This run uses the ASAP7 PDK with modified .lib files. The gates' delay, capacitance and power values were changed, so the results differ from those of the original ASAP7. The other PDK files (.lef, .gds, wire RC) are unchanged.

===== src/rtl/sd_card_pkg.sv =====
// Shared definitions for the SD-card SPI-mode command path: command indices,
// R1 response codes, initialisation error causes and CMD8/ACMD41 arguments.
package sd_card_pkg;

  typedef enum logic [2:0] {
    CMD_0      = 3'd0,
    CMD_8      = 3'd1,
    CMD_55     = 3'd2,
    CMD_ACMD41 = 3'd3,
    CMD_16     = 3'd4,
    CMD_17     = 3'd5,
    CMD_24     = 3'd6
  } cmd_sel_e;

  localparam logic [7:0] R1_READY   = 8'h00;
  localparam logic [7:0] R1_IDLE    = 8'h01;
  localparam logic [7:0] R1_ILLEGAL = 8'h05;

  typedef enum logic [2:0] {
    ERR_NONE    = 3'd0,
    ERR_CMD0    = 3'd1,
    ERR_CMD8    = 3'd2,
    ERR_ACMD41  = 3'd3,
    ERR_RETRY   = 3'd4,
    ERR_CMD16   = 3'd5,
    ERR_TIMEOUT = 3'd6
  } err_code_e;

  localparam logic [31:0] CMD8_ARG   = 32'h0000_01AA;
  localparam logic [31:0] ACMD41_HCS = 32'h4000_0000;

  // Width able to hold 0..n, never narrower than one bit.
  function automatic int cnt_w(input int n);
    return (n < 1) ? 1 : $clog2(n + 1);
  endfunction

endpackage


===== src/rtl/sd_card_timeout.sv =====
// Loadable down-counter that stops at zero; o_expired is high while it reads zero.
module sd_card_timeout #(
  parameter int W = 8
) (
  input  logic         i_clk,
  input  logic         i_rst_n,
  input  logic         i_load,
  input  logic [W-1:0] i_load_val,
  input  logic         i_en,
  output logic         o_expired
);

  logic [W-1:0] r_count;

  always_ff @(posedge i_clk or negedge i_rst_n) begin
    if (!i_rst_n) begin
      r_count <= '0;
    end else if (i_load) begin
      r_count <= i_load_val;
    end else if (i_en && (r_count != '0)) begin
      r_count <= r_count - 1'b1;
    end
  end

  assign o_expired = (r_count == '0);

endmodule


===== src/rtl/sd_card_init_ctrl.sv =====
// SD-card SPI-mode initialisation sequencer: dummy clocks, CMD0/CMD8/CMD55/ACMD41/CMD16
// through a shared send/wait handshake, with response timeout, bounded restarts and error code.
module sd_card_init_ctrl
  import sd_card_pkg::*;
#(
  parameter int DUMMY_CLKS   = 80,
  parameter int ACMD41_RETRY = 1000,
  parameter int RESP_TIMEOUT = 4096,
  parameter int MAX_RESTART  = 2,
  parameter int BLOCK_LEN    = 512
) (
  input  logic        i_clk,
  input  logic        i_rst_n,
  input  logic        i_start,
  output logic        o_sd_cs,
  output logic        o_dummy_en,
  output logic        o_send_cmd,
  output logic [2:0]  o_cmd_select,
  output logic [31:0] o_cmd_arg,
  input  logic        i_confirm_pin,
  input  logic [7:0]  i_response_status,
  output logic        o_init_finished,
  output logic        o_card_v2,
  output logic        o_busy,
  output logic        o_error,
  output logic [2:0]  o_err_code
);

  localparam int TW = (cnt_w(DUMMY_CLKS) > cnt_w(RESP_TIMEOUT)) ? cnt_w(DUMMY_CLKS) : cnt_w(RESP_TIMEOUT);
  localparam int AW = cnt_w(ACMD41_RETRY);
  localparam int RW = cnt_w(MAX_RESTART);
  localparam logic [TW-1:0] DUMMY_LOAD  = TW'(DUMMY_CLKS - 1);
  localparam logic [TW-1:0] RESP_LOAD   = TW'(RESP_TIMEOUT - 1);
  localparam logic [AW-1:0] ACMD_LAST   = AW'(ACMD41_RETRY - 1);
  localparam logic [RW-1:0] RESTART_MAX = RW'(MAX_RESTART);

  typedef enum logic [3:0] {
    ST_IDLE, ST_POWERUP, ST_CMD0, ST_CMD8, ST_CMD55, ST_ACMD41, ST_CMD16,
    ST_SEND, ST_WAIT, ST_FAIL, ST_DONE, ST_ERROR
  } state_e;

  state_e        r_state;
  cmd_sel_e      r_cmd_select;
  logic [31:0]   r_cmd_arg;
  logic          r_sd_cs, r_dummy_en, r_send_cmd, r_init_finished, r_card_v2, r_busy, r_error;
  err_code_e     r_err_code, r_fail_code;
  logic [AW-1:0] r_acmd_cnt;
  logic [RW-1:0] r_restart_cnt;

  cmd_sel_e      w_cmd_sel;
  logic [31:0]   w_cmd_arg;
  logic          w_is_cmd_state, w_start_ok, w_tmo_load, w_tmo_en, w_tmo_expired;
  logic [TW-1:0] w_tmo_val;

  always_comb begin
    w_is_cmd_state = 1'b1;
    w_cmd_sel      = CMD_0;
    w_cmd_arg      = '0;
    case (r_state)
      ST_CMD0:   ;
      ST_CMD8:   begin w_cmd_sel = CMD_8;      w_cmd_arg = CMD8_ARG; end
      ST_CMD55:  w_cmd_sel = CMD_55;
      ST_ACMD41: begin w_cmd_sel = CMD_ACMD41; w_cmd_arg = r_card_v2 ? ACMD41_HCS : '0; end
      ST_CMD16:  begin w_cmd_sel = CMD_16;     w_cmd_arg = 32'(BLOCK_LEN); end
      default:   w_is_cmd_state = 1'b0;
    endcase
  end

  // One counter serves both the dummy-clock window and the per-command response wait.
  assign w_start_ok = i_start && (r_state inside {ST_IDLE, ST_DONE, ST_ERROR});
  assign w_tmo_load = w_start_ok || w_is_cmd_state || ((r_state == ST_FAIL) && (r_restart_cnt < RESTART_MAX));
  assign w_tmo_val  = w_is_cmd_state ? RESP_LOAD : DUMMY_LOAD;
  assign w_tmo_en   = (r_state == ST_POWERUP) || (r_state == ST_WAIT);

  sd_card_timeout #(.W(TW)) u_timeout (
    .i_clk      (i_clk),
    .i_rst_n    (i_rst_n),
    .i_load     (w_tmo_load),
    .i_load_val (w_tmo_val),
    .i_en       (w_tmo_en),
    .o_expired  (w_tmo_expired)
  );

  always_ff @(posedge i_clk or negedge i_rst_n) begin
    if (!i_rst_n) begin
      r_state         <= ST_IDLE;
      r_cmd_select    <= CMD_0;
      r_cmd_arg       <= '0;
      r_sd_cs         <= 1'b1;
      r_dummy_en      <= 1'b0;
      r_send_cmd      <= 1'b0;
      r_init_finished <= 1'b0;
      r_card_v2       <= 1'b0;
      r_busy          <= 1'b0;
      r_error         <= 1'b0;
      r_err_code      <= ERR_NONE;
      r_fail_code     <= ERR_NONE;
      r_acmd_cnt      <= '0;
      r_restart_cnt   <= '0;
    end else begin
      case (r_state)
        ST_IDLE, ST_DONE, ST_ERROR: if (i_start) begin
          r_state         <= ST_POWERUP;
          r_sd_cs         <= 1'b1;
          r_dummy_en      <= 1'b1;
          r_busy          <= 1'b1;
          r_restart_cnt   <= '0;
          r_acmd_cnt      <= '0;
          r_card_v2       <= 1'b0;
          r_error         <= 1'b0;
          r_err_code      <= ERR_NONE;
          r_init_finished <= 1'b0;
        end
        ST_POWERUP: if (w_tmo_expired) begin
          r_dummy_en <= 1'b0;
          r_state    <= ST_CMD0;
        end
        ST_CMD0, ST_CMD8, ST_CMD55, ST_ACMD41, ST_CMD16: begin
          r_cmd_select <= w_cmd_sel;
          r_cmd_arg    <= w_cmd_arg;
          r_send_cmd   <= 1'b1;
          r_sd_cs      <= 1'b0;
          r_state      <= ST_SEND;
        end
        ST_SEND: begin
          r_send_cmd <= 1'b0;
          r_state    <= ST_WAIT;
        end
        // A confirm on the expiry cycle is still taken as a response.
        ST_WAIT: if (i_confirm_pin) begin
          case (r_cmd_select)
            CMD_8: if (i_response_status == R1_IDLE) begin
              r_card_v2 <= 1'b1;
              r_state   <= ST_CMD55;
            end else if (i_response_status == R1_ILLEGAL) begin
              r_card_v2 <= 1'b0;
              r_state   <= ST_CMD55;
            end else begin
              r_fail_code <= ERR_CMD8;
              r_state     <= ST_FAIL;
            end
            CMD_55: if ((i_response_status == R1_IDLE) || (i_response_status == R1_READY)) begin
              r_state <= ST_ACMD41;
            end else begin
              r_fail_code <= ERR_ACMD41;
              r_state     <= ST_FAIL;
            end
            CMD_ACMD41: if (i_response_status == R1_READY) begin
              if (r_card_v2) begin
                r_init_finished <= 1'b1;
                r_sd_cs         <= 1'b1;
                r_busy          <= 1'b0;
                r_state         <= ST_DONE;
              end else begin
                r_state <= ST_CMD16;
              end
            end else if (i_response_status == R1_IDLE) begin
              r_acmd_cnt <= r_acmd_cnt + 1'b1;
              if (r_acmd_cnt >= ACMD_LAST) begin
                r_fail_code <= ERR_RETRY;
                r_state     <= ST_FAIL;
              end else begin
                r_state <= ST_CMD55;
              end
            end else begin
              r_fail_code <= ERR_ACMD41;
              r_state     <= ST_FAIL;
            end
            CMD_16: if (i_response_status == R1_READY) begin
              r_init_finished <= 1'b1;
              r_sd_cs         <= 1'b1;
              r_busy          <= 1'b0;
              r_state         <= ST_DONE;
            end else begin
              r_fail_code <= ERR_CMD16;
              r_state     <= ST_FAIL;
            end
            default: if (i_response_status == R1_IDLE) begin
              r_state <= ST_CMD8;
            end else begin
              r_fail_code <= ERR_CMD0;
              r_state     <= ST_FAIL;
            end
          endcase
        end else if (w_tmo_expired) begin
          r_fail_code <= ERR_TIMEOUT;
          r_state     <= ST_FAIL;
        end
        ST_FAIL: if (r_restart_cnt < RESTART_MAX) begin
          r_restart_cnt <= r_restart_cnt + 1'b1;
          r_acmd_cnt    <= '0;
          r_card_v2     <= 1'b0;
          r_sd_cs       <= 1'b1;
          r_dummy_en    <= 1'b1;
          r_state       <= ST_POWERUP;
        end else begin
          r_error    <= 1'b1;
          r_err_code <= r_fail_code;
          r_sd_cs    <= 1'b1;
          r_busy     <= 1'b0;
          r_state    <= ST_ERROR;
        end
        default: r_state <= ST_IDLE;
      endcase
    end
  end

  assign o_sd_cs         = r_sd_cs;
  assign o_dummy_en      = r_dummy_en;
  assign o_send_cmd      = r_send_cmd;
  assign o_cmd_select    = r_cmd_select;
  assign o_cmd_arg       = r_cmd_arg;
  assign o_init_finished = r_init_finished;
  assign o_card_v2       = r_card_v2;
  assign o_busy          = r_busy;
  assign o_error         = r_error;
  assign o_err_code      = r_err_code;

endmodule

===== config.mk =====
export PLATFORM = asap7
export DESIGN_NAME = sd_card_init_ctrl
export DESIGN_NICKNAME = d
export VERILOG_FILES = /design/src/rtl/sd_card_pkg.sv /design/src/rtl/sd_card_timeout.sv /design/src/rtl/sd_card_init_ctrl.sv
export SDC_FILE = /design/constraint.sdc
export NUM_CORES = 1
export LEC_CHECK = 0
export ABC_AREA = 1
export BUFFER_PORTS_ARGS = -buffer_cell BUFx2_ASAP7_75t_R
export CAP_MARGIN = 0
export CORE_AREA = 1.5 1.5 12 12.2
export CORNER = TC
export DETAILED_ROUTE_END_ITERATION = 10
export DIE_AREA = 0 0 13.5 13.7
export HOLD_SLACK_MARGIN = 6.0
export PLACE_DENSITY_LB_ADDON = 0.1
export SLEW_MARGIN = 10
export SYNTH_ARGS = -nofsm -noshare
export SYNTH_HDL_FRONTEND = slang
export SYNTH_HIERARCHICAL = 1
export SYNTH_MINIMUM_KEEP_SIZE = 0
export SYNTH_SLANG_ARGS = --single-unit
export TC_NLDM_LIB_FILES = /design/modified/asap7sc7p5t_AO_RVT_TT_nldm_211120.lib /design/modified/asap7sc7p5t_INVBUF_RVT_TT_nldm_220122.lib /design/modified/asap7sc7p5t_OA_RVT_TT_nldm_211120.lib /design/modified/asap7sc7p5t_SIMPLE_RVT_TT_nldm_211120.lib /design/modified/asap7sc7p5t_SEQ_RVT_TT_nldm_220123.lib

===== constraint.sdc =====
# times in ps, capacitances in fF
create_clock -name i_clk -period 340 [get_ports i_clk]
set_clock_uncertainty 15 [all_clocks]
set_input_delay 68 -clock i_clk [delete_from_list [all_inputs] [get_ports i_clk]]
set_output_delay 68 -clock i_clk [all_outputs]
set_load 2 [all_outputs]

===== asap7_excerpts/config.mk =====
# Excerpt of asap7/config.mk
# A value set with ?= is a default, which the design's own settings replace.
export DONT_USE_CELLS          = *x1p*_ASAP7* *xp*_ASAP7*
export DONT_USE_CELLS          += SDF* ICG*
export MIN_ROUTING_LAYER       ?= M2
export MIN_CLK_ROUTING_LAYER   ?= M4
export MAX_ROUTING_LAYER       ?= M7

===== asap7_excerpts/tech.lef =====
# Excerpt of asap7/lef/asap7_tech_1x_201209.lef
LAYER M2
  TYPE ROUTING ;
  DIRECTION HORIZONTAL ;
  WIDTH 0.018 ;
  PITCH 0.045 0.036 ;
END M2
LAYER M3
  TYPE ROUTING ;
  DIRECTION VERTICAL ;
  PITCH 0.036 ;
  WIDTH 0.018 ;
END M3
LAYER M4
  TYPE ROUTING ;
  DIRECTION HORIZONTAL ;
  PITCH 0.048 ;
  WIDTH 0.024 ;
END M4
LAYER M5
  TYPE ROUTING ;
  DIRECTION VERTICAL ;
  PITCH 0.048 ;
  WIDTH 0.024 ;
END M5
LAYER M6
  TYPE ROUTING ;
  DIRECTION HORIZONTAL ;
  PITCH 0.064 ;
  WIDTH 0.032 ;
END M6
LAYER M7
  TYPE ROUTING ;
  DIRECTION VERTICAL ;
  PITCH 0.064 ;
  WIDTH 0.032 ;
  TYPE ROUTING ;
  DIRECTION VERTICAL ;
END M7
# Excerpt of asap7/lef/asap7sc7p5t_28_R_1x_220121a.lef
SITE asap7sc7p5t
  CLASS CORE ;
  SIZE 0.054 BY 0.270 ;
END asap7sc7p5t

===== asap7_excerpts/setRC.tcl =====
# Excerpt of asap7/setRC.tcl
# kohm/um and fF/um, for estimates until the routed wires are extracted.
set_layer_rc -layer M2 -resistance 4.62311E-02 -capacitance 1.84542E-01
set_layer_rc -layer M3 -resistance 3.63251E-02 -capacitance 1.53955E-01
set_layer_rc -layer M4 -resistance 2.03083E-02 -capacitance 1.89434E-01
set_layer_rc -layer M5 -resistance 1.93005E-02 -capacitance 1.71593E-01
set_layer_rc -layer M6 -resistance 1.18619E-02 -capacitance 1.76146E-01
set_layer_rc -layer M7 -resistance 1.25311E-02 -capacitance 1.47030E-01
set_wire_rc -signal -resistance 3.23151E-02 -capacitance 1.73323E-01
set_wire_rc -clock -resistance 5.13971E-02 -capacitance 1.44549E-01

===== asap7_excerpts/modified/cells.lib =====
/* Modified .lib (not the original ASAP7 values) */
/* Excerpt of the modified library that the flow read. Cells: for some kinds of gate, the type with
   the most total area after synthesis (run 1). It also covers part of the worst setup path after
   layout (run 1). Some of that path's arcs have their delay table, with only the index points near
   the path's slews and loads. Further tables are examples, with their first few index points only.
   Units and nominal conditions, the same in each file, are given once. Everything else is left out.
   */
/* /design/modified/asap7sc7p5t_AO_RVT_TT_nldm_211120.lib (modified) */
library (asap7sc7p5t_AO_RVT_TT_nldm_211120) {
  delay_model : table_lookup;
  capacitive_load_unit (1,ff);
  leakage_power_unit : "1pW";
  time_unit : "1ps";
  voltage_unit : "1V";
  input_threshold_pct_fall : 50;
  input_threshold_pct_rise : 50;
  nom_voltage : 0.7;
  output_threshold_pct_fall : 50;
  output_threshold_pct_rise : 50;
  slew_lower_threshold_pct_fall : 10;
  slew_lower_threshold_pct_rise : 10;
  slew_upper_threshold_pct_fall : 90;
  slew_upper_threshold_pct_rise : 90;
  lu_table_template (delay_template_7x7_x1) {
    variable_1 : input_net_transition;
    variable_2 : total_output_net_capacitance;
  }
  cell (AOI21x1_ASAP7_75t_R) {
    area : 0.11664;
    leakage_power () {
      value : 184.091;
    }
    pin (Y) {
      direction : output;
      function : "(!A1 * !B) + (!A2 * !B)";
      timing () {
        related_pin : "A2";
        timing_sense : negative_unate;
        timing_type : combinational;
        cell_fall (delay_template_7x7_x1) {
          index_1 ("20, 40, 80");
          index_2 ("0.72, 1.44, 2.88");
          values ( \
            "7.89473, 9.62021, 12.7446", \
            "9.99418, 12.0812, 15.7195", \
            "12.7945, 15.545, 20.1077" \
          );
        }
      }
    }
    pin (A1) {
      direction : input;
      capacitance : 1.26827;
      rise_capacitance : 1.25267;
      fall_capacitance : 1.26827;
    }
    pin (A2) {
      direction : input;
      capacitance : 1.09815;
      rise_capacitance : 1.09815;
      fall_capacitance : 1.09721;
    }
    pin (B) {
      direction : input;
      capacitance : 1.29318;
      rise_capacitance : 1.29318;
      fall_capacitance : 1.29094;
    }
  }
}
/* /design/modified/asap7sc7p5t_INVBUF_RVT_TT_nldm_220122.lib (modified) */
library (asap7sc7p5t_INVBUF_RVT_TT_nldm_211120) {
  lu_table_template (delay_template_7x7_x1) {
    variable_1 : input_net_transition;
    variable_2 : total_output_net_capacitance;
  }
  cell (BUFx2_ASAP7_75t_R) {
    area : 0.0729;
    leakage_power () {
      value : 203.275;
    }
    pin (Y) {
      direction : output;
      function : "A";
      timing () {
        related_pin : "A";
        timing_sense : positive_unate;
        timing_type : combinational;
        cell_rise (delay_template_7x7_x1) {
          index_1 ("5, 10, 20");
          index_2 ("1.44, 2.88");
          values ( \
            "13.0257, 15.576", \
            "14.393, 16.8897", \
            "16.8779, 19.3914" \
          );
        }
      }
    }
    pin (A) {
      direction : input;
      capacitance : 0.667849;
      rise_capacitance : 0.667849;
      fall_capacitance : 0.667787;
    }
  }
  cell (INVx1_ASAP7_75t_R) {
    area : 0.04374;
    leakage_power () {
      value : 48.0893;
    }
    pin (Y) {
      direction : output;
      function : "!A";
      timing () {
        related_pin : "A";
        timing_sense : negative_unate;
        timing_type : combinational;
        cell_fall (delay_template_7x7_x1) {
          index_1 ("5, 10, 20, 40");
          index_2 ("0.72, 1.44, 2.88");
          values ( \
            "5.58482, 7.80848, 12.1626", \
            "7.17311, 9.44843, 13.7982", \
            "9.39867, 12.4381, 17.1136", \
            "12.3402, 16.575, 22.8624" \
          );
        }
      }
    }
    pin (A) {
      direction : input;
      capacitance : 0.557935;
      rise_capacitance : 0.557935;
      fall_capacitance : 0.557682;
    }
  }
}
/* /design/modified/asap7sc7p5t_OA_RVT_TT_nldm_211120.lib (modified) */
library (asap7sc7p5t_OA_RVT_TT_nldm_211120) {
  lu_table_template (delay_template_7x7_x1) {
    variable_1 : input_net_transition;
    variable_2 : total_output_net_capacitance;
  }
  cell (OAI21x1_ASAP7_75t_R) {
    area : 0.11664;
    leakage_power () {
      value : 207.326;
    }
    pin (Y) {
      direction : output;
      function : "(!A1 * !A2) + (!B)";
      timing () {
        related_pin : "A1";
        timing_sense : negative_unate;
        timing_type : combinational;
        cell_rise (delay_template_7x7_x1) {
          index_1 ("5, 10");
          index_2 ("0.72, 1.44");
          values ( \
            "7.95533, 10.1497", \
            "9.12342, 11.3398" \
          );
        }
      }
    }
    pin (A1) {
      direction : input;
      capacitance : 1.44612;
      rise_capacitance : 1.44612;
      fall_capacitance : 1.42617;
    }
    pin (A2) {
      direction : input;
      capacitance : 1.23825;
      rise_capacitance : 1.23825;
      fall_capacitance : 1.23815;
    }
    pin (B) {
      direction : input;
      capacitance : 1.6259;
      rise_capacitance : 1.62312;
      fall_capacitance : 1.6259;
    }
  }
}
/* /design/modified/asap7sc7p5t_SIMPLE_RVT_TT_nldm_211120.lib (modified) */
library (asap7sc7p5t_SIMPLE_RVT_TT_nldm_211120) {
  lu_table_template (delay_template_7x7_x1) {
    variable_1 : input_net_transition;
    variable_2 : total_output_net_capacitance;
  }
  power_lut_template (power_template_7x7_x1) {
    variable_1 : input_transition_time;
    variable_2 : total_output_net_capacitance;
  }
  cell (AND2x2_ASAP7_75t_R) {
    area : 0.08748;
    leakage_power () {
      value : 155.777;
    }
    pin (Y) {
      direction : output;
      function : "(A * B)";
    }
    pin (A) {
      direction : input;
      capacitance : 0.463993;
      rise_capacitance : 0.463993;
      fall_capacitance : 0.451299;
    }
    pin (B) {
      direction : input;
      capacitance : 0.505269;
      rise_capacitance : 0.504984;
      fall_capacitance : 0.505269;
    }
  }
  cell (AND3x1_ASAP7_75t_R) {
    area : 0.08748;
    pin (Y) {
      direction : output;
      function : "(A * B * C)";
      timing () {
        related_pin : "B";
        timing_sense : positive_unate;
        timing_type : combinational;
        cell_rise (delay_template_7x7_x1) {
          index_1 ("40, 80, 160, 320");
          index_2 ("1.44, 2.88, 5.76");
          values ( \
            "20.8015, 24.792, 32.0422", \
            "24.3779, 28.4433, 35.8026", \
            "29.3714, 33.5033, 40.9102", \
            "36.4313, 40.7553, 48.3388" \
          );
        }
      }
    }
    pin (A) {
      direction : input;
      capacitance : 0.566165;
      rise_capacitance : 0.565538;
      fall_capacitance : 0.566165;
    }
    pin (B) {
      direction : input;
      capacitance : 0.530894;
      rise_capacitance : 0.530894;
      fall_capacitance : 0.519457;
    }
    pin (C) {
      direction : input;
      capacitance : 0.530198;
      rise_capacitance : 0.530198;
      fall_capacitance : 0.517706;
    }
  }
  cell (NAND2x1_ASAP7_75t_R) {
    area : 0.08748;
    leakage_power () {
      value : 91.2355;
    }
    pin (Y) {
      direction : output;
      function : "(!A) + (!B)";
      timing () {
        related_pin : "B";
        timing_sense : negative_unate;
        timing_type : combinational;
        cell_rise (delay_template_7x7_x1) {
          index_1 ("10, 20");
          index_2 ("0.72, 1.44, 2.88, 5.76");
          values ( \
            "7.1134, 9.21802, 13.3296, 21.4145", \
            "9.31588, 11.7459, 15.856, 23.9053" \
          );
        }
      }
      internal_power () {
        related_pin : "B";
        rise_power (power_template_7x7_x1) {
          index_1 ("5, 10");
          index_2 ("0.72, 1.44, 2.88");
          values ( \
            "0.226857, 0.235881, 0.24319", \
            "0.217932, 0.225003, 0.233181" \
          );
        }
      }
    }
    pin (A) {
      direction : input;
      capacitance : 1.0793;
      rise_capacitance : 1.0793;
      fall_capacitance : 1.03983;
    }
    pin (B) {
      direction : input;
      capacitance : 1.07946;
      rise_capacitance : 1.07784;
      fall_capacitance : 1.07946;
    }
  }
  cell (NOR2x1_ASAP7_75t_R) {
    area : 0.08748;
    leakage_power () {
      value : 91.9103;
    }
    pin (Y) {
      direction : output;
      function : "(!A * !B)";
      timing () {
        related_pin : "A";
        timing_sense : negative_unate;
        timing_type : combinational;
        cell_rise (delay_template_7x7_x1) {
          index_1 ("5, 10, 20");
          index_2 ("0.72, 1.44, 2.88");
          values ( \
            "8.26157, 10.759, 15.6791", \
            "9.60001, 12.1172, 17.0628", \
            "11.7251, 14.526, 19.4982" \
          );
        }
      }
    }
    pin (A) {
      direction : input;
      capacitance : 1.19162;
      rise_capacitance : 1.14685;
      fall_capacitance : 1.19162;
    }
    pin (B) {
      direction : input;
      capacitance : 1.21044;
      rise_capacitance : 1.21044;
      fall_capacitance : 1.2075;
    }
  }
  cell (OR3x1_ASAP7_75t_R) {
    area : 0.08748;
    leakage_power () {
      value : 124.471;
    }
    pin (Y) {
      direction : output;
      function : "(A) + (B) + (C)";
      timing () {
        related_pin : "A";
        timing_sense : positive_unate;
        timing_type : combinational;
        cell_fall (delay_template_7x7_x1) {
          index_1 ("20, 40");
          index_2 ("1.44, 2.88");
          values ( \
            "16.289, 19.1868", \
            "19.0101, 21.9392" \
          );
        }
      }
      internal_power () {
        related_pin : "C";
        rise_power (power_template_7x7_x1) {
          index_1 ("5, 10, 20");
          index_2 ("0.72, 1.44");
          values ( \
            "0.129442, 0.134858", \
            "0.124669, 0.129984", \
            "0.119702, 0.123858" \
          );
        }
      }
    }
    pin (A) {
      direction : input;
      capacitance : 0.615169;
      rise_capacitance : 0.615169;
      fall_capacitance : 0.612988;
    }
    pin (B) {
      direction : input;
      capacitance : 0.575184;
      rise_capacitance : 0.563413;
      fall_capacitance : 0.575184;
    }
    pin (C) {
      direction : input;
      capacitance : 0.575482;
      rise_capacitance : 0.562612;
      fall_capacitance : 0.575482;
    }
  }
  cell (TIEHIx1_ASAP7_75t_R) {
    area : 0.04374;
    leakage_power () {
      value : 1.14865;
    }
    pin (H) {
      direction : output;
      function : "1";
    }
  }
  cell (XNOR2x2_ASAP7_75t_R) {
    area : 0.16038;
    leakage_power () {
      value : 319.325;
    }
    pin (Y) {
      direction : output;
      function : "(A * B) + (!A * !B)";
      timing () {
        related_pin : "A";
        timing_sense : positive_unate;
        timing_type : combinational;
        when : "B";
        cell_rise (delay_template_7x7_x1) {
          index_1 ("5, 10");
          index_2 ("1.44, 2.88");
          values ( \
            "20.78, 24.287", \
            "21.8756, 25.3821" \
          );
        }
      }
    }
    pin (A) {
      direction : input;
      capacitance : 1.10883;
      rise_capacitance : 1.10397;
      fall_capacitance : 1.10883;
    }
    pin (B) {
      direction : input;
      capacitance : 1.072;
      rise_capacitance : 1.072;
      fall_capacitance : 0.952778;
    }
  }
}
/* /design/modified/asap7sc7p5t_SEQ_RVT_TT_nldm_220123.lib (modified) */
library (asap7sc7p5t_SEQ_RVT_TT_nldm_220123) {
  lu_table_template (delay_template_7x7) {
    variable_1 : input_net_transition;
    variable_2 : total_output_net_capacitance;
  }
  power_lut_template (passive_power_template_7x1) {
    variable_1 : input_transition_time;
  }
  cell (DFFASRHQNx1_ASAP7_75t_R) {
    area : 0.37908;
    leakage_power () {
      value : 380.893;
    }
    pin (QN) {
      direction : output;
      function : "IQN";
      timing () {
        related_pin : "CLK";
        timing_sense : non_unate;
        timing_type : rising_edge;
        cell_fall (delay_template_7x7) {
          index_1 ("10, 20, 40, 80");
          index_2 ("1.44, 2.88, 5.76");
          values ( \
            "33.5204, 38.6094, 46.1297", \
            "35.4015, 40.4915, 48.0131", \
            "38.5739, 43.6654, 51.1893", \
            "43.1761, 48.269, 55.795" \
          );
        }
      }
    }
    pin (CLK) {
      direction : input;
      capacitance : 0.509189;
      rise_capacitance : 0.509189;
      fall_capacitance : 0.507206;
      internal_power () {
        when : "(!D * !RESETN * !SETN * !QN)";
        rise_power (passive_power_template_7x1) {
          index_1 ("5, 10");
          values ( \
            "0.339108, 0.335417" \
          );
        }
      }
    }
    pin (D) {
      direction : input;
      capacitance : 0.617847;
      rise_capacitance : 0.617847;
      fall_capacitance : 0.614631;
    }
    pin (RESETN) {
      direction : input;
      capacitance : 0.813769;
      rise_capacitance : 0.813769;
      fall_capacitance : 0.811056;
    }
    pin (SETN) {
      direction : input;
      capacitance : 1.1874;
      rise_capacitance : 1.18496;
      fall_capacitance : 1.1874;
    }
    ff (IQN,IQNN) {
      clear : "!SETN";
      clocked_on : "CLK";
      next_state : "!D";
      preset : "!RESETN";
    }
  }
}

The following results are with the modified .lib, not the original.
After elaboration in Yosys (flattened, before gate mapping):

Index checks and enable logic that the tools add are counted.
Widths: inputs -> output; s select.

* input bits: 12
* bits in registers: 77
* output and inout bits: 45
* word-level logic and storage cells: 166

* muxes and demuxes: 75
* magnitude comparators: 2
* add/subtract/negate cells: 3
* equality and inequality tests: 39
* reduce and logical (&&, ||, !) cells: 32

Operators with widths (number)
* $pmux 31 s3: 1
* $mux 10: 6
* $mux 4: 13
* $mux 3: 12
* $mux 31: 1
* $pmux 10 s3: 1
* $mux 13: 2
* $ne 3x3->1 const B: 8
* $pmux 3 s4: 2
* $pmux 4 s6: 1
* $reduce_and 7->1: 3
* $mux 1: 20
* $eq 4x3->1 const B: 4
* $eq 4x4->1 const B: 4
* $pmux 4 s4: 1
* $logic_not 13->1: 1
* $reduce_bool 13->1: 1
* $sub 13x1->13 const B: 1
* $mux 12: 1
* $add 10x1->10 const B: 1
* $ge 10x10->1 const B: 1
* $ne 2x1->1 const B: 5
* $pmux 1 s2: 5
* $reduce_bool 2->1: 5
* 32 further kinds: 51

Longest topological paths before layout:

Gate-level depths: netlist (run 1).

* depth after elaboration: 7
* gate-level depth with buffers: 13
* gate-level depth less buffers: 13

Cells and area by module:

The synthesis (run 1) kept the hierarchy.

Modules (own cells, without submodules)
* sd_card_init_ctrl: area each 37.529 um^2, cells each 317, instances 1, seq. area each 12.889 um^2
* sd_card_timeout: area each 15.703 um^2, cells each 127, instances 1, seq. area each 4.928 um^2

Worst setup path after synthesis (run 1):

OpenSTA, ideal clock, no wires.

* path kind: register to register
* from: reg r_state[2]
* to: reg u_timeout.r_count[11]
* setup time: 10.1 ps
* path buffers: 1
* clock period less this slack: 265.5 ps
* path slack: 74.5 ps
* data required time: 314.9 ps
* cell stages (with the launch flop): 12
* arrival: 240.4 ps
* cells stage by stage: DFFASRHQNx1 INVx1 NAND2x1 OR3x1 NAND2x1 INVx2 OR3x1 INVx2 BUFx2 NOR2x1 AOI21x1 AND2x4

* word-level cells in the longest chain between the ends: 6
* elaborated cells between the ends (all ways): 23
* those cells by class: 10 x eq/ne; 3 x mux; 10 x reduce/logical

Ends and longest elaborated chain
* from (decl): RTL line sd_card_init_ctrl.sv:42 `state_e r_state;`
* from (signal assigned): RTL line sd_card_init_ctrl.sv:86 `r_state <= ST_IDLE;`
* from (signal assigned): RTL line sd_card_init_ctrl.sv:103 `r_state <= ST_POWERUP;`
* from (signal assigned): RTL line sd_card_init_ctrl.sv:116 `r_state <= ST_CMD0;`
* $eq 4x2->1 or $eq 4x3->1 (tied branches): RTL line sd_card_init_ctrl.sv:59 `case (r_state)`
* $reduce_or 5->1 (no source line) (*)
* $mux 1 (*): RTL line sd_card_init_ctrl.sv:59
* named net w_is_cmd_state: RTL line sd_card_init_ctrl.sv:52 `logic w_is_cmd_state, w_start_ok, w_tmo_load, w_tmo_en, w_tmo_expired;`
* $logic_or 1x1->1 (*) (2 in a row): RTL line sd_card_init_ctrl.sv:71 `assign w_tmo_load = w_start_ok || w_is_cmd_state || ((r_state == ST_FAIL) && (r_restart_cnt < RESTART_MAX));`
* named net w_tmo_load: RTL line sd_card_init_ctrl.sv:52
* $mux 13 or $reduce_bool 2->1 (tied branches)
* to (signal assigned): RTL line sd_card_timeout.sv:19 `r_count <= i_load_val;`
* to (signal assigned): RTL line sd_card_timeout.sv:21 `r_count <= r_count - 1'b1;`
* to (decl): RTL line sd_card_timeout.sv:13 `logic [W-1:0] r_count;`

Mark *: on every way through the listed nets, which the timed path passes. The rest lies on a longest branch.
A chain may end at the register's enable or synchronous reset.

Worst setup path in the final report (run 1):

* from: reg r_state[2]
* to: reg u_timeout.r_count[0]

* word-level cells in the longest chain between the ends: 6
* elaborated cells between the ends (all ways): 22
* those cells by class: 10 x eq/ne; 2 x mux; 10 x reduce/logical

Ends and longest elaborated chain (RTL line)
* $eq 4x2->1 (tied with other cells): sd_card_init_ctrl.sv:59
* $reduce_or 5->1 (no source line) or $reduce_bool 3->1 (tied branches)
* $mux 1 or $logic_and 1x1->1 (tied branches): sd_card_init_ctrl.sv:59, sd_card_init_ctrl.sv:70
* $logic_or 1x1->1: sd_card_init_ctrl.sv:71
* $logic_or 1x1->1 (*): sd_card_init_ctrl.sv:71
* named net w_tmo_load: sd_card_init_ctrl.sv:52
* $mux 13 or $reduce_bool 2->1 (tied branches)

Marked as above.

Cells and area after synthesis (run 1), for the excerpt's cell types:

Cells by type
* DFFASRHQNx1: number 47, area 17.817 um^2
* OR3x1: number 56, area 4.899 um^2
* NAND2x1: number 51, area 4.461 um^2
* AOI21x1: number 24, area 2.799 um^2
* INVx1: number 60, area 2.624 um^2
* BUFx2: number 34, area 2.479 um^2
* AND2x2: number 22, area 1.925 um^2
* OAI21x1: number 14, area 1.633 um^2
* AND3x1: number 18, area 1.575 um^2
* XNOR2x2: number 6, area 0.962 um^2
* NOR2x1: number 9, area 0.787 um^2
* TIEHIx1: number 2, area 0.087 um^2
* types not in the excerpt (28): number 101, area 11.183 um^2
* all cells: number 444, area 53.232 um^2

Cell delays on the worst setup path of the routed design (run 1):

Extracted parasitics: loads include the wires, and delays are computed at the effective capacitance, not at the whole load.

* path kind: register to register
* clock arrival at the launching flip-flop: 46.5 ps

Arcs
* DFFASRHQNx1: arc CLK->QN, transitions rise->fall, wire delay to the input 0.0 ps, input slew 39.1 ps, fanout 4, output load 4.52 fF, cell delay 47.7 ps, output arrival 94.2 ps
* INVx1: arc A->Y, transitions fall->rise, wire delay to the input 0.1 ps, input slew 28.7 ps, fanout 5, output load 4.37 fF, cell delay 27.9 ps, output arrival 122.3 ps
* OR3x1: arc A->Y, transitions rise->rise, wire delay to the input 0.1 ps, input slew 41.5 ps, fanout 2, output load 1.91 fF, cell delay 13.1 ps, output arrival 135.5 ps
* AND2x2: arc A->Y, transitions rise->rise, wire delay to the input 0.1 ps, input slew 10.3 ps, fanout 2, output load 1.20 fF, cell delay 12.4 ps, output arrival 148.0 ps
* INVx1: arc A->Y, transitions rise->fall, wire delay to the input 0.1 ps, input slew 6.5 ps, fanout 3, output load 2.58 fF, cell delay 11.7 ps, output arrival 159.7 ps
* NAND2x1: arc B->Y, transitions fall->rise, wire delay to the input 0.1 ps, input slew 18.7 ps, fanout 3, output load 1.99 fF, cell delay 12.9 ps, output arrival 172.8 ps
* INVx1: arc A->Y, transitions rise->fall, wire delay to the input 0.1 ps, input slew 17.0 ps, fanout 3, output load 2.72 fF, cell delay 15.5 ps, output arrival 188.5 ps
* OR3x1: arc A->Y, transitions fall->fall, wire delay to the input 0.1 ps, input slew 20.7 ps, fanout 2, output load 2.06 fF, cell delay 17.6 ps, output arrival 206.1 ps
* INVx2: arc A->Y, transitions fall->rise, wire delay to the input 0.2 ps, input slew 10.6 ps, fanout 17, output load 17.83 fF, cell delay 35.4 ps, output arrival 241.7 ps
* AND3x1: arc B->Y, transitions rise->rise, wire delay to the input 5.5 ps, input slew 82.1 ps, fanout 5, output load 5.73 fF, cell delay 35.4 ps, output arrival 282.5 ps
* AOI21x1: arc A2->Y, transitions rise->fall, wire delay to the input 1.0 ps, input slew 35.9 ps, fanout 1, output load 2.26 fF, cell delay 13.5 ps, output arrival 297.0 ps
* NAND2x2: arc B->Y, transitions fall->rise, wire delay to the input 0.2 ps, input slew 18.5 ps, fanout 1, output load 0.69 fF, cell delay 7.8 ps, output arrival 305.0 ps

* arrival: 305.1 ps
* data required time: 362.1 ps
* path slack: 57.1 ps

The following results are with the modified .lib, not the original.
==> results of run 1 <==
state kept, by name, indices dropped and copies added, names as in the netlist:
name               count
r_fail_code            3
o_cmd_select           3
r_state                4
o_cmd_arg              2
o_sd_cs                1
u_timeout/r_count     13
o_error                1
o_send_cmd             1
o_init_finished        1
o_busy                 1
r_acmd_cnt            10
o_err_code             3
o_dummy_en             1
o_card_v2              1
r_restart_cnt          2
worst max-delay path: cells and delay by family, from the launching register on:
kind	cells	cell delay, ps
AO/OA/AOI/OAI	1	14
buffers and inverters	4	91
AND/OR/NAND/NOR	6	99
flip-flops	1	48
final timing paths:
path | endpoint | slack, ps | cells after the start | from
max in group asynchronous | r_acmd_cnt[3] | 206 | 2 | i_rst_n
max reg2reg | u_timeout/r_count[0] | 57 | 11 | r_state[2]
min | o_sd_cs | 17 | 1 | o_sd_cs
min reg2reg | o_sd_cs | 17 | 1 | o_sd_cs
min in group asynchronous | o_err_code[2] | 33 | 1 | i_rst_n
max | u_timeout/r_count[0] | 57 | 11 | r_state[2]
Yosys cell counts, types with 2 or more instances:
cell	instances
INVx2	3
AOI21x1	24
AND2x4	3
AO21x1	24
AO22x1	5
TIEHIx1	2
NAND2x2	13
NOR2x1	9
AND2x2	22
DFFASRHQNx1	47
OR3x1	56
OR2x2	18
OA21x2	4
OR2x6	2
AO32x1	3
XNOR2x2	6
AND3x1	18
AND4x2	2
OAI21x1	14
NOR2x2	2
BUFx6f	3
NAND2x1	51
INVx3	2
OR4x1	3
BUFx2	34
INVx1	60
report_power, final:
part	switching [mW]	total, mW	leakage (nW)	internal (mW)
registers	0.0667	0.363	10.1	0.296
clock network	0.0626	0.102	1.21	0.0396
logic	0.418	0.771	40.3	0.353
logic make-up after synthesis:
group	after synthesis	synth area share, %
xor gates and xnor gates	7	2.11
other	3	0.247
buffers and inverters	105	11.8
and+or+nand+nor	203	36.1
DFF	47	33.5
AOI/OAI and AO/OA	79	16.2
per-stage QoR:
step                      std cells  power (mW)  utilization [%]  hold WS [ps]  setup slack (ps)
after CTS                       600        1.24             53.3          17.5              60.5
final                           600        1.24             53.3          17.2              57.1
after global routing            600        1.28             53.3          18.7              46.9
after detailed placement        592        1.14             52.6          19.1              68.1
after floorplan                 519        1.07                -          17.1              74.5
after global placement          592        1.13             52.6          18.4              70.1
cell type report:
cell class,instances,area (um^2)
clock buffers,6,0.569
clock inverters,2,0.204
repair buffers,34,2.52
flip-flops and latches,47,17.8
multi-input cells,289,29.0
fillers,615,51.5
tie cells,78,3.41
well taps,78,2.27
inverters,66,3.03
layer usage:
layer  wire length, um  vias to the layer above
M7                   0                        -
M6                   0                        0
M5                  35                        0
M4                  73                       45
M3                 454                      181
M2                 424                     2083
M1                   -                     1486
==> results.md, run 1 <==
- Die X: 13.5 um
- Yosys cell types: 40
- Status: completed
- Global route overflow: 0
- Slew Viols, Final: 0
- CP dominant cell by count: INVx1
- Ys flop type: DFFASRHQNx1
- Top cells by area, synth: DFFASRHQNx1 (33%), OR3x1 (9.2%), NAND2x1 (8.4%), AOI21x1 (5.3%), INVx1 (4.9%)
- Final WL: 988 um
- Period utilisation layout: around 83%
- RSZ-0062 raised after global routing: false
- CTS resizes: 0
- Synth Warn #: 33
- DP HPWL: slightly below 800 um
- CTS tree: built
- Global routing's busiest layer: M2
- Minimum clock period: ~280 ps
- Clk slew on worst S/H paths: 39 ps
- Power Density: 21,000 nW/um^2
- ANT cells: 0
- Root Buffer: BUFx2
- Worst setup EP type: flip-flop
- Clock sink count: 47
- Area grow syn2layout: 10.5%
- Cell area after synthesis: approximately 53 um^2
- Final Hold Viols: 0
- Largest net degree at the start of global routing: 32
- Post-DP Area: 58.0 um^2
- Die Height: 13.7 um
- Crit-path slowest cell: DFFASRHQNx1
- Register area share after synthesis: 33.5%
- Synthesized area per cell: 0.120 um^2
- Area leader, netlist: DFFASRHQNx1
- Setup bufs post-CTS: 0
- Top cell type's share of synthesized area: about a third
- Drc violations: 0
- Core Region: roughly 110 um^2
- Critical path data required time: 362 ps
- H-tree depth: 2
- Routed wire length per instance: 1.65 um
- Leak: 51.6 nW
- Max VDD drop: 6700 uV
- Most frequent cells in the layout: INVx1 (60), OR3x1 (56), TIEHIx1 (52), NAND2x1 (51), DFFASRHQNx1 (47)
- Crit path max fanout: 17
- Routability cong.: 0.564
- Worst path arrival time: 305 ps
- Startpoint types: flip-flop
- GR Util All Layers: 6.58%
- Worst Tran Pin Value: 122 ps
- Tightest Hold Check Type: reg -> reg
- First-pass GRT wire length: 1620 um
- Worst-path cell chain: INVx1 -> OR3x1 -> AND2x2 -> INVx1 -> NAND2x1 -> INVx1 -> OR3x1 -> INVx2 -> AND3x1 -> AOI21x1 -> NAND2x2
- Synthesized flop and latch total: 47
- Drt first-iter violations: 90
- Number of top-level pins: 57
- Crit path kind: reg -> reg
- GR Util M3: 12.2%
- Asr flop ratio synth: 100%
- M2 Track Usage GR: between 15 and 20%
- Sum Neg Setup Slack: 0 ps
- CTS Buffer Depth: 2
- Hold-fix buffers, CTS: 0
- Layout cell share with drive strength beyond 1: 23.8%
- Routed via count: 3,795
- Worst slew margin: between 60% and 70%
- DRT Pass-1 Iters: 4
- CTS buffer count: 5
- M4 usage: 1.77%
- MaxCap Viol Count: 0
- Detail Route Antenna Nets: 0
- Final #Nets: around 530
- Vias in the first global route: 3,401
- Max Clock Freq: approximately 3500 MHz
- Most common cell after layout, fill and taps aside: INVx1
- Site row count: 39
- Setup-failing EPs final: 0
- Via density: 6.33
- Die Footprint: 185 um^2
- Syn Inst Count: 444
- Slowest stage delay, CP: between 40 and 50 ps
- Clock insertion delay at the later pin of the skew report: 47 ps
- Design Area, Final: 58.8 um^2
- Starting Density: 48.3%
- Port Buffers: 31
Note: power is estimated with default switching activity, not from simulation.
==> run 2: changes to the inputs <==
--- a/config.mk
+++ b/config.mk
@@ -5,13 +5,13 @@
 export SDC_FILE = /design/constraint.sdc
 export NUM_CORES = 1
 export LEC_CHECK = 0
-export ABC_AREA = 1
+export ABC_AREA = 0
 export BUFFER_PORTS_ARGS = -buffer_cell BUFx2_ASAP7_75t_R
 export CAP_MARGIN = 0
-export CORE_AREA = 1.5 1.5 12 12.2
+export CORE_AREA = 1.5 1.5 11.5 11.7
 export CORNER = TC
 export DETAILED_ROUTE_END_ITERATION = 10
-export DIE_AREA = 0 0 13.5 13.7
+export DIE_AREA = 0 0 13 13.2
 export HOLD_SLACK_MARGIN = 6.0
 export PLACE_DENSITY_LB_ADDON = 0.1
 export SLEW_MARGIN = 10
==> constraint.sdc (replaced) <==
# times in ps, capacitances in fF
create_clock -name i_clk -period 241 [get_ports i_clk]
set_clock_uncertainty 15 [all_clocks]
set_input_delay 48.2 -clock i_clk [delete_from_list [all_inputs] [get_ports i_clk]]
set_output_delay 48.2 -clock i_clk [all_outputs]
set_load 2 [all_outputs]
The following results are with the modified .lib, not the original.
==> run 2 against run 1 <==
Effect of this change:
- synthesized area is 9.3% lower
- worst hold slack worse by 5.7 ps
- largest power group unchanged
- largest cell class unchanged
- wire length is 4.5% lower
- first-iteration DRC count is 30% lower
- count of clock-buffer cells in the layout stayed put
==> results.md, run 2 <==
- Status: completed
- Drt first-iter violations: 63 (-30%)
- Yosys cell types: 43 (+7.5%)
- Asr flop ratio synth: 100% (unchanged)
- # fillers: 550 (-11%)
- Setup-failing EPs final: 0 (unchanged)
- Period utilisation layout: 95.3% (+12 points)
- Routability cong.: 0.528 (-6.4%)
- Routed via count: 3,510 (-7.5%)
- Worst path arrival time: 250 ps (-55 ps)
- Crit path max fanout: 5 (-12)
- Vias in the first global route: 3,289 (-3.3%)
- WHS Endpoint: o_error
- Die X: 13 um (-3.7%)
- CTS Buffer Depth: 2 (unchanged)
- RSZ-0062 raised after global routing: false
- Core Region: 99.3 um^2 (-10%)
- Reg2reg path depth: 8 (-3)
- Synthesized area per cell: 0.130 um^2 (+8.8%)
- Final Hold Viols: 0 (unchanged)
- Synthesized flop and latch total: 47 (unchanged)
- Clock sink count: 47 (unchanged)
- Syn Inst Count: 370 (-17%)
- M4 Wirelength: 73 um (unchanged)
- Minimum clock period: 230 ps (-53.3 ps)
- Die Height: 13.2 um (-3.6%)
- Port Buffers: 31 (unchanged)
- DRT Pass-1 Iters: 3 (-1)
- H-tree depth: 2 (unchanged)
- Detail Route Antenna Nets: 0 (unchanged)
- Layout cell share with drive strength beyond 1: 31.7% (+8.0 points)
- First-pass GRT wire length: 1560 um (-3.9%)
- MaxCap Viol Count: 0 (unchanged)
- Die Footprint: 172 um^2 (-7.2%)
- Drc violations: 0 (unchanged)
- Leak: 48.7 nW (-5.5%)
- Max Clock Freq: 4350 MHz (+23%)
- Register area share after synthesis: 36.9% (+3.4 points)
- Tightest Hold Check Type: in -> reg
- Count leader, synth: DFFASRHQNx1
- M3 wire length: 482 um (+6.2%)
- Site row count: 37 (-5.1%)
- Starting Density: 48.6% (+0.36 points)
- Finished Core Util: 55.4% (+2.1 points)
- Number of top-level pins: 57 (unchanged)
- Most common cell after layout, fill and taps aside: TIEHIx1
- Final WL: 944 um (-4.5%)
- Root Buffer: BUFx2
- Final #Nets: 468 (-12%)
- CTS resizes: 0 (unchanged)
- Power Density: 29,200 nW/um^2 (+39%)
- Placed Instances: 522 (-12%)
- Worst reg-to-reg setup slack: 11 ps (-46 ps)
- Slew Viols, Final: 0 (unchanged)
- ANT cells: 0 (unchanged)
- Critical R2R Capture: r_state[1]
- Setup bufs post-CTS: 0 (unchanged)
- CTS tree: built
- Top cells by area, synth: DFFASRHQNx1 (37%), BUFx2 (6.2%), AND2x2 (4.4%), INVx1 (4.1%), AO21x1 (3.8%)
- Worst R2R Start: u_timeout/r_count[3]
- M2 WL: 349 um (-18%)
- DP HPWL: 758 um (-2.9%)
- Hold depth: 3 (+2)
- Synth Warn #: 33 (unchanged)
- Worst Hold Launch: i_start
- Area leader, netlist: DFFASRHQNx1
- Most frequent cells in the layout: TIEHIx1 (52), DFFASRHQNx1 (47), INVx1 (44), BUFx2 (37), TIELOx1 (26)
- Routed wire length per instance: 1.78 um (+8.0%)
- Post-Layout Cell Count: 531 (-12%)
- Cell area after synthesis: 48.3 um^2 (-9.3%)
- Worst slew margin: 71.4% (+9.4 points)
- Clk slew on worst S/H paths: 38 ps (about the same)
- Reg with most FFs: u_timeout/r_count
- Largest net degree at the start of global routing: 25 (-22%)
- Critical path data required time: 261 ps (-101 ps)
- Sum Neg Setup Slack: 0 ps (unchanged)
- Post-DP Area: 54.2 um^2 (-6.6%)
- Max reg flops: 13 (unchanged)
- Top Registers: u_timeout/r_count x13, r_acmd_cnt x10, r_state x4
- Via density: 6.61 (+4.5%)
- Worst setup EP type: flip-flop
- Top cells by count, synth: DFFASRHQNx1 (47), INVx1 (45), BUFx2 (41), AND2x2 (24)
- Global route overflow: 0 (unchanged)
- Design Area, Final: 55.0 um^2 (-6.4%)
- Worst Tran Pin Value: 91.5 ps (-30.2 ps)
- GR Util All Layers: 6.86% (+0.28 points)
- Clock insertion delay at the later pin of the skew report: 46 ps (about the same)
- Post-layout power: 1.61 mW (+30%)
- Max VDD drop: 9500 uV (+42%)
- Max Used Layer: M5
- Startpoint types: flip-flop
- CTS buffer count: 5 (unchanged)
- Top cell type's share of synthesized area: 36.9% (+3.4 points)
- Ys flop type: DFFASRHQNx1
- Area grow syn2layout: 14.0%
- Crit path kind: reg -> reg
run 2: cell types whose count changed after synthesis, moves of 7 or more:
cell     delta
AOI21x1    -19
BUFx2       +7
INVx1      -15
NAND2x1    -41
NAND2x2    -13
OA21x2     +11
OR2x2       -8
OR3x1      -35
OR4x1       +9
run 2: critical path: stages, from the launching register on:
cell and delay [ps]:
DFFASRHQNx1 40, AND4x2 29, AND2x2 16, AND2x2 15, INVx1 9, AO32x1 27, AO32x1 35, NAND2x1 11
OA31x2 21
run 2: layout make-up:
type / instances / area (um^2) / share of cell area (%)
multi-input cells: 227 / 24.8 / 45.0
flip-flops and latches: 47 / 17.8 / 32.4
repair buffers: 49 / 3.94 / 7.15
tie cells: 78 / 3.41 / 6.20
inverters: 48 / 2.16 / 3.92
well taps: 74 / 2.16 / 3.92
clock buffers: 6 / 0.539 / 0.980
clock inverters: 2 / 0.219 / 0.397
run 2: stage by stage:
step	setup WS [ps]	hold slack, ps
floorplan	3.50	17.1
global placement	15.5	17.7
detailed placement	14.2	18.5
CTS	13.2	10.2
global route	6.70	8.69
finish	11.4	11.5
run 2: power by group:
part,total [mW],internal (mW),switching [mW]
clock,0.138,0.0520,0.0856
combinational,0.964,0.500,0.464
sequential,0.507,0.414,0.0929
total,1.61,0.966,0.643
run 2: cell families (layout without fill, tap and decap cells):
kind of cell / after synthesis / count (layout) / share of synthesized area [%]
buf+inv: 93 / 105 / 11.5
compound gates: 91 / 91 / 22.6
xor+xnor: 10 / 10 / 3.38
simple gates: 126 / 126 / 25.3
other cells: 3 / 78 / 0.272
flops: 47 / 47 / 36.9
run 2: timing repair:
item,4_1_cts,5_1_grt
endpoints found under the setup margin,0,0
hold buffers,1,0
endpoints found under the hold margin,11,0
run 2: worst max path at each step:
stage | end | slack, ps | from
after detailed placement | r_acmd_cnt[8] | 14 | i_response_status[5]
after floorplan | u_timeout/r_count[12] | 3 | r_state[1]
after global placement | r_state[3] | 16 | i_response_status[5]
final | r_state[1] | 11 | u_timeout/r_count[3]
after CTS | r_state[1] | 13 | u_timeout/r_count[3]
after global routing | r_state[1] | 7 | u_timeout/r_count[3]
run 2: layer usage:
| layer | track usage (%) | vias up |
|---|---|---|
| M4 | 2.16 | 46 |
| M5 | 2.08 | 0 |
| M1 | - | 1352 |
| M2 | 14.7 | 1928 |
| M7 | 0 | - |
| M3 | 14.4 | 184 |
| M6 | 0 | 0 |
==> run 3: changes to the inputs <==
--- a/config.mk
+++ b/config.mk
@@ -6,12 +6,12 @@
 export NUM_CORES = 1
 export LEC_CHECK = 0
 export ABC_AREA = 0
-export BUFFER_PORTS_ARGS = -buffer_cell BUFx2_ASAP7_75t_R
 export CAP_MARGIN = 0
 export CORE_AREA = 1.5 1.5 11.5 11.7
 export CORNER = TC
 export DETAILED_ROUTE_END_ITERATION = 10
 export DIE_AREA = 0 0 13 13.2
+export DONT_BUFFER_PORTS = 1
 export HOLD_SLACK_MARGIN = 6.0
 export PLACE_DENSITY_LB_ADDON = 0.1
 export SLEW_MARGIN = 10
The following results are with the modified .lib, not the original.
==> run 3 against run 2 <==
Effect of this change:
- non-clock buffer count decreased by 29
- die area did not move
- cell count is 5.5% lower
- fmax barely moved
- wire length up 3.0%
==> results.md, run 3 (synthesis results as in run 2) <==
- Worst setup EP type: flip-flop
- Crit path max fanout: 5 (unchanged)
- Worst slew margin: 45.8% (-26 points)
- Routed via count: 3,403 (-3.0%)
- Routability cong.: 0.509 (-3.5%)
- Post-Layout Cell Count: 502 (-5.5%)
- Finished Core Util: 53.3% (-2.1 points)
- M3 wire length: 491 um (+1.9%)
- Reg with most FFs: u_timeout/r_count
- Starting Density: 48.6% (unchanged)
- Most frequent cells in the layout: TIEHIx1 (52), DFFASRHQNx1 (47), INVx1 (44), TIELOx1 (26), AND2x2 (24)
- Die Height: 13.2 um (unchanged)
- Via density: 6.78 (+2.6%)
- Drt first-iter violations: 79 (+25%)
- CTS Buffer Depth: 2 (unchanged)
- Max Used Layer: M5
- Placed Instances: 489 (-6.3%)
- CTS buffer count: 5 (unchanged)
- CTS resizes: 0 (unchanged)
- Max Clock Freq: 4360 MHz (about the same)
- Critical path buffer and inverter count: 1 (unchanged)
- Final Hold Viols: 0 (unchanged)
- Slew Viols, Final: 0 (unchanged)
- Tightest Hold Check Type: in -> reg
- Startpoint types: flip-flop
- Crit path max-delay family: compound AO/OA/AOI/OAI gates
- Post-DP Area: 51.8 um^2 (-4.4%)
- Setup-failing EPs final: 0 (unchanged)
- Vias in the first global route: 3,048 (-7.3%)
- Status: completed
- DP HPWL: 748 um (-1.4%)
- Max reg flops: 13 (unchanged)
- Top Registers: u_timeout/r_count x13, r_acmd_cnt x10, r_state x4
- Detail Route Antenna Nets: 0 (unchanged)
- Final WL: 972 um (+3.0%)
- Max VDD drop: 8390 uV (-12%)
- Root Buffer: BUFx2
- First-pass GRT wire length: 1540 um (-1.0%)
- Slowest stage delay, CP: 44 ps (+4 ps)
- M4 Wirelength: 69 um (-5.5%)
- Worst-path cell chain: AND4x2 -> AND2x2 -> AND2x2 -> INVx1 -> AO32x1 -> AO32x1 -> NAND2x1 -> OA31x2
- Power Density: 29,600 nW/um^2 (+1.3%)
- Die Footprint: 172 um^2 (unchanged)
- Design Area, Final: 52.9 um^2 (-3.8%)
- Hold WS: 10.8 ps (-0.703 ps)
- Core Region: 99.3 um^2 (unchanged)
- Critical path data required time: 261 ps (about the same)
- Clk slew on worst S/H paths: 39 ps (about the same)
- CTS tree: built
- ANT cells: 0 (unchanged)
- GR Util All Layers: 6.84% (-0.020 points)
- DRT Pass-1 Iters: 3 (unchanged)
- Site row count: 37 (unchanged)
- Global route overflow: 0 (unchanged)
- H-tree depth: 2 (unchanged)
- Sum Neg Setup Slack: 0 ps (unchanged)
- RSZ-0062 raised after global routing: false
- Area grow syn2layout: 9.70%
- Port Buffers: 0 (-100%)
- M2 WL: 373 um (+6.9%)
- Routed wire length per instance: 1.94 um (+8.9%)
- Period utilisation layout: 95.2% (about the same)
- Crit-path slowest cell: DFFASRHQNx1
- Crit path kind: reg -> reg
- Number of top-level pins: 57 (unchanged)
- Layout cell share with drive strength beyond 1: 27.1% (-4.6 points)
- Worst Tran Pin Value: 173 ps (+81.9 ps)
- Final #Nets: 439 (-6.2%)
- Clock insertion delay at the later pin of the skew report: 46 ps (about the same)
- Die X: 13 um (unchanged)
- Largest net degree at the start of global routing: 48 (+92%)
- Most common cell after layout, fill and taps aside: TIEHIx1
- Minimum clock period: 230 ps (-0.119 ps)
- Leak: 45.3 nW (-7.1%)
- Clock sink count: 47 (unchanged)
- MaxCap Viol Count: 0 (unchanged)
- Worst path arrival time: 249 ps (about the same)
- Drc violations: 0 (unchanged)
run 3: cell count changes in the layout (fill, tap and decap cells not counted):
cell / delta
BUFx6f: +1
BUFx3: -3
BUFx2: -27
run 3: power breakdown:
part	switching, mW	internal [mW]	leakage, nW	total [mW]
registers	0.100	0.414	10.1	0.514
clock network	0.0866	0.0521	1.13	0.139
logic	0.447	0.468	34.1	0.915
total	0.635	0.934	45.3	1.57
run 3: routing by layer:
metal,vias up,global-route usage (%)
M4,43,2.04
M5,0,1.75
M2,1885,15.7
M7,-,0
M6,0,0
M3,179,13.8
M1,1296,-
run 3: final cells by class:
class | count | area [um^2]
tie cells | 78 | 3.41
flip-flops and latches | 47 | 17.8
inverters | 48 | 2.16
clock buffers | 6 | 0.539
multi-input cells | 227 | 24.8
fillers | 570 | 46.3
well taps | 74 | 2.16
clock inverters | 2 | 0.219
repair buffers | 20 | 1.85
run 3: timing repair:
| item | CTS | global route |
|---|---|---|
| endpoints found under the hold margin | 53 | 1 |
| endpoints found under the setup margin | 0 | 0 |
| hold buffers | 4 | 1 |
| setup buffers | 0 | 0 |
run 3: worst reg2reg max path: cells and delay by family, from the launching register on:
family                 cells  stage delay, ps
AOI/OAI and AO/OA          3              83
DFF                        1              44
and+or+nand+nor            4              65
buffers and inverters      1              10
run 3: path summary, 6_finish.rpt:
path / startpoint / to / slack, ps / depth (start not counted)
worst max-delay path: u_timeout/r_count[0] / r_state[1] / 11 / 8
worst min-delay path: i_response_status[1] / o_card_v2 / 11 / 4
worst max register to register: u_timeout/r_count[0] / r_state[1] / 11 / 8
worst min register to register: r_fail_code[2] / o_err_code[2] / 16 / 1
max in group asynchronous: i_rst_n / o_sd_cs / 126 / 1
min in group asynchronous: i_rst_n / o_init_finished / 31 / 1
run 3: metrics by stage:
step                total power, mW  worst slack [ps]
finish                         1.57              11.5
global route                   1.63              6.10
CTS                            1.57              12.9
detailed placement             1.43              19.2
global placement               1.43              19.7
floorplan                      1.33              3.50
